### config.mk
export PLATFORM = asap7
export DESIGN_NAME = fetch_issue_flat
export DESIGN_NICKNAME = d
export VERILOG_FILES = /design/src/rtl/fetch_issue_if.sv /design/src/rtl/fetch_issue.sv /design/src/flat_wrapper.sv
export SDC_FILE = /design/constraint.sdc
export NUM_CORES = 1
export LEC_CHECK = 0
export CORE_ASPECT_RATIO = 2
export CORE_MARGIN = 1.5
export CORE_UTILIZATION = 30
export CORNER = BC
export DETAILED_ROUTE_END_ITERATION = 7
export DONT_BUFFER_PORTS = 1
export PLACE_DENSITY = 0.49
export SLEW_MARGIN = 20
export SYNTH_ARGS = -nofsm -noshare
export SYNTH_HDL_FRONTEND = slang
export SYNTH_SLANG_ARGS = --single-unit
export TNS_END_PERCENT = 50
### constraint.sdc
# times in ps, capacitances in fF
create_clock -name clock -period 450 [get_ports clock]
set_clock_uncertainty 20 [all_clocks]
set_input_delay 22.5 -clock clock [delete_from_list [all_inputs] [get_ports clock]]
set_output_delay 22.5 -clock clock [all_outputs]
set_load 2 [all_outputs]
### src/rtl/fetch_issue_if.sv
// Instruction-fetch bus between the fetch stage and instruction memory,
// plus the issue-side response qualifiers that travel with the returned data.
interface fetch_issue_if #(
    parameter int ADDRESS_BITS = 32
) ();
    logic                    i_mem_read;
    logic [ADDRESS_BITS-1:0] i_mem_read_address;
    logic                    i_mem_ready;
    logic                    issue_valid;
    logic [ADDRESS_BITS-1:0] issue_PC;
    logic                    squash;
    logic                    scan_active;

    modport master (
        output i_mem_read,
        output i_mem_read_address,
        output issue_valid,
        output issue_PC,
        output squash,
        output scan_active,
        input  i_mem_ready
    );

    modport slave (
        input  i_mem_read,
        input  i_mem_read_address,
        input  issue_valid,
        input  issue_PC,
        input  squash,
        input  scan_active,
        output i_mem_ready
    );
endinterface

### src/rtl/fetch_issue.sv
// Fetch request launcher: holds one request on the bus until accepted, tracks
// wrong-path requests across redirects and qualifies the response one cycle later.
module fetch_issue #(
    parameter int                      ADDRESS_BITS    = 32,
    parameter logic [ADDRESS_BITS-1:0] RESET_PC        = '0,
    parameter int                      SCAN_CYCLES_MIN = 0,
    parameter int                      SCAN_CYCLES_MAX = 1000
) (
    input  logic                    clock,
    input  logic                    reset,
    input  logic                    stall,
    input  logic                    redirect,
    input  logic [ADDRESS_BITS-1:0] redirect_target,
    input  logic                    scan,
    fetch_issue_if.master           bus
);

    typedef enum logic [1:0] {
        IDLE,
        REQ,
        REQ_KILL
    } state_t;

    state_t                  state_q, state_d;
    logic [ADDRESS_BITS-1:0] pc_q, pc_d;
    logic [ADDRESS_BITS-1:0] addr_q, addr_d;
    logic [ADDRESS_BITS-1:0] issue_pc_q, issue_pc_d;
    logic                    resp_valid_q, resp_valid_d;
    logic                    resp_squash_q, resp_squash_d;
    logic [31:0]             cycle_q, cycle_d;
    logic                    window_q, window_d;

    logic                    accept;
    logic [ADDRESS_BITS-1:0] target;
    logic [ADDRESS_BITS-1:0] next_pc;

    assign accept = (state_q != IDLE) && bus.i_mem_ready;
    assign target = redirect_target & ~ADDRESS_BITS'(3);

    always_comb begin
        state_d       = state_q;
        pc_d          = pc_q;
        addr_d        = addr_q;
        issue_pc_d    = issue_pc_q;
        resp_valid_d  = accept;
        resp_squash_d = resp_squash_q;
        next_pc       = pc_q;

        if (accept) begin
            issue_pc_d    = addr_q;
            resp_squash_d = redirect || (state_q == REQ_KILL);
        end

        case (state_q)
            IDLE: begin
                if (redirect) begin
                    pc_d = target;
                end else if (!stall) begin
                    state_d = REQ;
                    addr_d  = pc_q;
                end
            end
            REQ: begin
                if (accept) begin
                    next_pc = redirect ? target : addr_q + ADDRESS_BITS'(4);
                    pc_d    = next_pc;
                    state_d = stall ? IDLE : REQ;
                    if (!stall) begin
                        addr_d = next_pc;
                    end
                end else if (redirect) begin
                    pc_d    = target;
                    state_d = REQ_KILL;
                end
            end
            REQ_KILL: begin
                // A fresh redirect replaces the target latched on entry.
                next_pc = redirect ? target : pc_q;
                pc_d    = next_pc;
                if (accept) begin
                    state_d = stall ? IDLE : REQ;
                    if (!stall) begin
                        addr_d = next_pc;
                    end
                end
            end
            default: begin
                state_d = IDLE;
            end
        endcase
    end

    // The scan window only gates a debug qualifier; it never touches fetch state.
    always_comb begin
        cycle_d  = (cycle_q == '1) ? cycle_q : cycle_q + 32'd1;
        window_d = window_q;
        if (cycle_d == 32'(SCAN_CYCLES_MIN)) begin
            window_d = 1'b1;
        end else if (cycle_q == 32'(SCAN_CYCLES_MAX)) begin
            window_d = 1'b0;
        end
    end

    always_ff @(posedge clock or negedge reset) begin
        if (!reset) begin
            state_q       <= IDLE;
            pc_q          <= RESET_PC;
            addr_q        <= RESET_PC;
            issue_pc_q    <= '0;
            resp_valid_q  <= 1'b0;
            resp_squash_q <= 1'b0;
            cycle_q       <= '0;
            window_q      <= (SCAN_CYCLES_MIN == 0);
        end else begin
            state_q       <= state_d;
            pc_q          <= pc_d;
            addr_q        <= addr_d;
            issue_pc_q    <= issue_pc_d;
            resp_valid_q  <= resp_valid_d;
            resp_squash_q <= resp_squash_d;
            cycle_q       <= cycle_d;
            window_q      <= window_d;
        end
    end

    assign bus.i_mem_read         = (state_q != IDLE);
    assign bus.i_mem_read_address = addr_q;
    assign bus.issue_valid        = resp_valid_q && !resp_squash_q;
    assign bus.squash             = resp_valid_q && resp_squash_q;
    assign bus.issue_PC           = issue_pc_q;
    assign bus.scan_active        = scan && window_q;

endmodule
### src/flat_wrapper.sv
// flat-port wrapper written by rule: the top's interface ports become plain ports
module fetch_issue_flat 
#(
    parameter int                      ADDRESS_BITS    = 32,
    parameter logic [ADDRESS_BITS-1:0] RESET_PC        = '0,
    parameter int                      SCAN_CYCLES_MIN = 0,
    parameter int                      SCAN_CYCLES_MAX = 1000
)
  (clock, reset, stall, redirect, redirect_target, scan, bus_i_mem_read, bus_i_mem_read_address, bus_issue_valid, bus_issue_PC, bus_squash, bus_scan_active, bus_i_mem_ready);
  fetch_issue_if #(.ADDRESS_BITS(ADDRESS_BITS)) bus_i ();
  input  logic clock;
  input  logic reset;
  input  logic stall;
  input  logic redirect;
  input  logic [ADDRESS_BITS-1:0] redirect_target;
  input  logic scan;
  output wire logic [$bits(bus_i.i_mem_read)-1:0] bus_i_mem_read;
  output wire logic [$bits(bus_i.i_mem_read_address)-1:0] bus_i_mem_read_address;
  output wire logic [$bits(bus_i.issue_valid)-1:0] bus_issue_valid;
  output wire logic [$bits(bus_i.issue_PC)-1:0] bus_issue_PC;
  output wire logic [$bits(bus_i.squash)-1:0] bus_squash;
  output wire logic [$bits(bus_i.scan_active)-1:0] bus_scan_active;
  input wire logic [$bits(bus_i.i_mem_ready)-1:0] bus_i_mem_ready;
  assign bus_i_mem_read = bus_i.i_mem_read;
  assign bus_i_mem_read_address = bus_i.i_mem_read_address;
  assign bus_issue_valid = bus_i.issue_valid;
  assign bus_issue_PC = bus_i.issue_PC;
  assign bus_squash = bus_i.squash;
  assign bus_scan_active = bus_i.scan_active;
  assign bus_i.i_mem_ready = bus_i_mem_ready;
  fetch_issue #(.ADDRESS_BITS(ADDRESS_BITS), .RESET_PC(RESET_PC), .SCAN_CYCLES_MIN(SCAN_CYCLES_MIN), .SCAN_CYCLES_MAX(SCAN_CYCLES_MAX)) u_core (.clock(clock), .reset(reset), .stall(stall), .redirect(redirect), .redirect_target(redirect_target), .scan(scan), .bus(bus_i));
endmodule
==> impl.org <==
** Run status
- Run status :: completed

** Timing
- For this run, the top clock speed supported by timing is 2790 MHz.
- Crit path setup slack, layout :: between 90 and 100 ps
- Final count of pins violating max slew :: 0
- The final number of hold-violating endpoints came to 0.
- Final setup violating endpoints :: 0
- Final sum of negative setup slack :: 0 ps
- Setup repair after global routing left no endpoint under its margin.
- For the pin with the worst max-slew slack, the measured transition is between 200 and 250 ps.
- Of the available clock period, the critical path in the final layout requires 79.8%.
- Worst slew margin :: a little under two fifths
- Fin crit period :: roughly 360 ps

** Finish
- The repair_antennas step left the layout with diodes totalling 0.
- For this run, the post-layout net count is 1,165.
- Leaving out fill and tap cells, the most frequent cell in the layout is BUFx2.
- From synthesis to final layout, the design area changed by 24.8%.
- Final cell count without fillers :: between 1,000 and 1,500
- Across the whole layout, storage elements account for 50.4 um^2.
- Most used cells in the layout excluding fill and tap cells :: 184 x BUFx2, 133 x DFFASRHQNx1, 133 x TIEHIx1, 114 x INVx1, 80 x AO21x1
- Area used by multi-input combinational logic :: about 57 um^2
- In the final layout, the share of cells above drive strength 1 is between 30% and 40%.
- Fill count :: around 2,000
- Design area :: between 100 and 150 um^2

** Logic synthesis
- Ranked by total cell area, the synthesized netlist is headed by DFFASRHQNx1 43%, AO21x1 6.0%, OA21x2 5.0%.
- The largest total area in the synthesized netlist belongs to DFFASRHQNx1.
- Number of warnings printed during yosys synthesis :: 1
- The mapped netlist covers ~120 um^2.
- Counting flops with an async set or reset pin after synthesis yields a share of 100%.
- The synthesized design devotes to its leading area cell type between 40% and 50% of total area.
- Number of distinct standard cells referenced by the synthesized netlist :: 33
- Gate Count Post-Synth :: 840
- The synthesized design contains approximately 130 register bits.
- Sequential elements use ~43% of the synthesized area.
- Dominant synthesized flop cell :: DFFASRHQNx1
- Average instance area after synthesis :: around 0.14 um^2

** Placed design
- Post-DP HPWL :: between 2000 and 2500 um
- Post-place instance area :: approximately 130 um^2
- DP Cell Count :: roughly 1,100
- Number of port buffers :: 0
- Pre-CTS setup slack :: between 100 and 150 ps
- Final GP Congestion :: about 0.57

** Pwr
- IR Drop Worst-Case VDD :: just over 4 mV
- Power Dens Cells :: 13,900 nW/um^2
- Switching Fraction :: 36.2%
- Clock group share of total power :: between 30% and 40%
- Static power due to leakage :: about 0.069 uW
- Sequential cell fraction of total power :: 32.9%
- Cell Int Power :: 1300 uW
- The share of total power dissipated in combinational logic is 37.0%.
- NetSw :: 739 uW

** Clock network
- The cell sitting at the root of the clock tree is a BUFx8.
- TritonCTS built the clock tree.
- The tree built by TritonCTS fans out to roughly 130 sinks.
- Post-CTS timing repair inserted 0 buffers for setup.
- Clock transition time at the flip-flop clock pins of the worst setup and hold paths :: between 10 and 15 ps
- At the later pin of the worst-skew pair, clock insertion delay measures approximately 62 ps.
- The clock tree synthesis step divided the H-tree into 4 levels.
- After clock tree synthesis, the flow added hold-fix buffers numbering approximately 180.
- Cts bufs inserted :: 17
- The longest clock path from root to sink contains 2 buffers.

** Floorplan
- The floorplan step set the die width to between 15 and 20 um.
- The floorplan has 103 rows.
- Initial Util :: between 30 and 40%
- 106 I/O pins were placed.
- Core outline area :: about 390 um^2
- Chip height :: 31.0 um
- The floorplan step defined a die boundary enclosing approximately 530 um^2.

** Hold path
- Hold_sp :: redirect_target[9]
- The min-delay analysis places its worst path in the category input port to flip-flop.
- Sink of the worst hold path :: u_core.bus.i_mem_read_address[9]$_DFFE_PN0P_
- Hold path depth :: 6

** Detailed routing
- DRC violation count after routing :: 0
- Number of vias per cell :: 7.09
- The detailed router finished its first iteration with approximately 220 violations.
- Number of antenna-violating nets in the routed design :: 0
- First-pass iteration count of the detailed router :: 4
- Routed WL per cell :: about 2.6 um
- For this block, the via count after detailed routing is 9,542.
- After detailed routing, the total wire length is between 3000 and 4000 um.

** Worst setup path
- The worst register-to-register path ends at u_core.pc_q[30]$_DFFE_PN0P_.
- At the worst endpoint, the required time is about 470 ps.
- Delay-heaviest family, CP :: buffers and inverters
- The worst setup path is captured at a flip-flop.
- By instance count, the cell type seen most on the critical path is BUFx2.
- STA puts the critical path data arrival time at between 300 and 400 ps.
- Peak fanout along the critical path :: 54
- Measured in cells, the most critical reg-to-reg path has a length of 9.
- The number of buffers and inverters on the critical path is 6.
- The slowest stage of the critical path belongs to the cell BUFx2.
- The critical path in this run is classified as input port to flip-flop.
- Walking the worst path, the cells encountered are BUFx2 > INVx1 > BUFx3 > AO21x1 > BUFx6f > AO32x1 > BUFx2 > AOI21x1 > BUFx2.
- The worst register-to-register path begins at u_core.bus.i_mem_read_address[2]$_DFFE_PN0P_.
- Register-to-register setup slack :: around 100 ps
- Critical path's largest stage delay :: 66 ps
- Startpoint kind of the worst setup timing path :: input port

** GRT
- Global-route wire length before repair :: about 5100 um
- Busiest metal layer after global routing :: M3
- Global routing consumed, on the M2 layer, 16.5% of the routing resources.
- Number of global-route vias before repair :: between 8,000 and 9,000
- Global-route congestion overflow total :: 0
- Pin count of the biggest net entering global routing :: 130
- Global routing consumed, over all layers together, under 10% of the routing resources.
- M4 GRT Util :: 2.32%
- In the global route stage, M3 resource usage came out at 17.4%.

** Flow run
- Maximum Capacitance Violations :: 0
-- worst min-delay path, cell delays in order --
cell     delay (ps)
BUFx2            11
BUFx2            15
NAND2x1           9
OA21x2           14
OA211x2          18
AOI21x1           5
-- through the flow --
stage          total power [uW]  hold slack, ps  utilization (%)
6_report                   2040            3.91             37.8
5_1_grt                    2110            1.41             37.8
4_1_cts                    2050           0.467             37.7
3_5_place_dp               1340           -6.32             32.4
3_3_place_gp               1340           -6.52             32.4
2_1_floorplan              1260           -23.3                -
-- kinds of logic after synthesis --
family | count (synthesis) | share of synthesized area [%]
simple gates | 212 | 16.8
xor+xnor | 33 | 4.51
flops | 133 | 43.0
buf+inv | 174 | 8.09
other cells | 1 | 0.0373
compound gates | 287 | 27.5
-- power groups by stage --
| stage | combinational [uW] | clock [uW] | sequential [uW] |
|---|---|---|---|
| after detailed placement | 662 | 0 | 678 |
| after floorplan | 613 | 0 | 644 |
| after global placement | 659 | 0 | 678 |
| final | 755 | 614 | 671 |
| after CTS | 760 | 623 | 671 |
| after global routing | 795 | 637 | 679 |
-- routing by layer --
layer  vias to the layer above  wire [um]  share of wire [%]
M1                        3412          -                  -
M2                        5542       1250                 36
M3                         503       1870                 53
M4                          85        268                7.7
M5                           0        111                3.2
M6                           0          0                  0
M7                           -          0                  0
-- cell usage after synthesis, drive strengths merged (2+ instances only) --
cell       instances
INV              114
OR2               15
OA21              58
NAND2             30
OAI21             19
AND4               6
BUF               60
OR3               39
OA211             19
DFFASRHQN        133
AND3              19
AO21              80
XOR2              16
AND5               4
AOI211             4
AO222              8
NOR3               5
OA222              2
OR4               28
NOR2              24
AO22              32
OA22               3
AOI22              4
XNOR2             17
AOI21             22
AND2              35
OR5                7
AO221             15
AO32              20
-- state kept, by name, summed over array words and instances, names as in the netlist --
signal / flops
u_core.resp_valid_q: 1
u_core.bus.i_mem_read_address: 32
u_core.pc_q: 32
u_core.state_q: 2
u_core.resp_squash_q: 1
u_core.bus.issue_PC: 32
u_core.window_q: 1
u_core.cycle_q: 32
-- how the worst max path moves through the flow --
stage	slack [ps]	startpoint	endpoint	depth (start not counted)
after floorplan	166	u_core.cycle_q[6]$_DFF_PN0_	u_core.cycle_q[27]$_DFF_PN0_	8
after global placement	131	u_core.state_q[0]$_DFFE_PN0P_	u_core.bus.i_mem_read_address[24]$_DFFE_PN0P_	7
after detailed placement	131	u_core.state_q[0]$_DFFE_PN0P_	u_core.bus.i_mem_read_address[24]$_DFFE_PN0P_	7
after CTS	103	redirect	u_core.pc_q[31]$_DFFE_PN0P_	9
after global routing	86	redirect	u_core.pc_q[31]$_DFFE_PN0P_	9
final	91	redirect	u_core.pc_q[31]$_DFFE_PN0P_	9
-- final cells by class --
cell class                      count  share of cell area, %
Multi-Input combinational cell    532                   39.2
Sequential cell                   133                   34.4
Timing Repair Buffer              196                   10.3
Tap cell                          206                   4.10
Tie cell                          133                   3.97
Clock buffer                       20                   3.88
Inverter                          114                   3.41
Clock inverter                     12                  0.777
No activity file was read; power rests on OpenSTA's default activity.
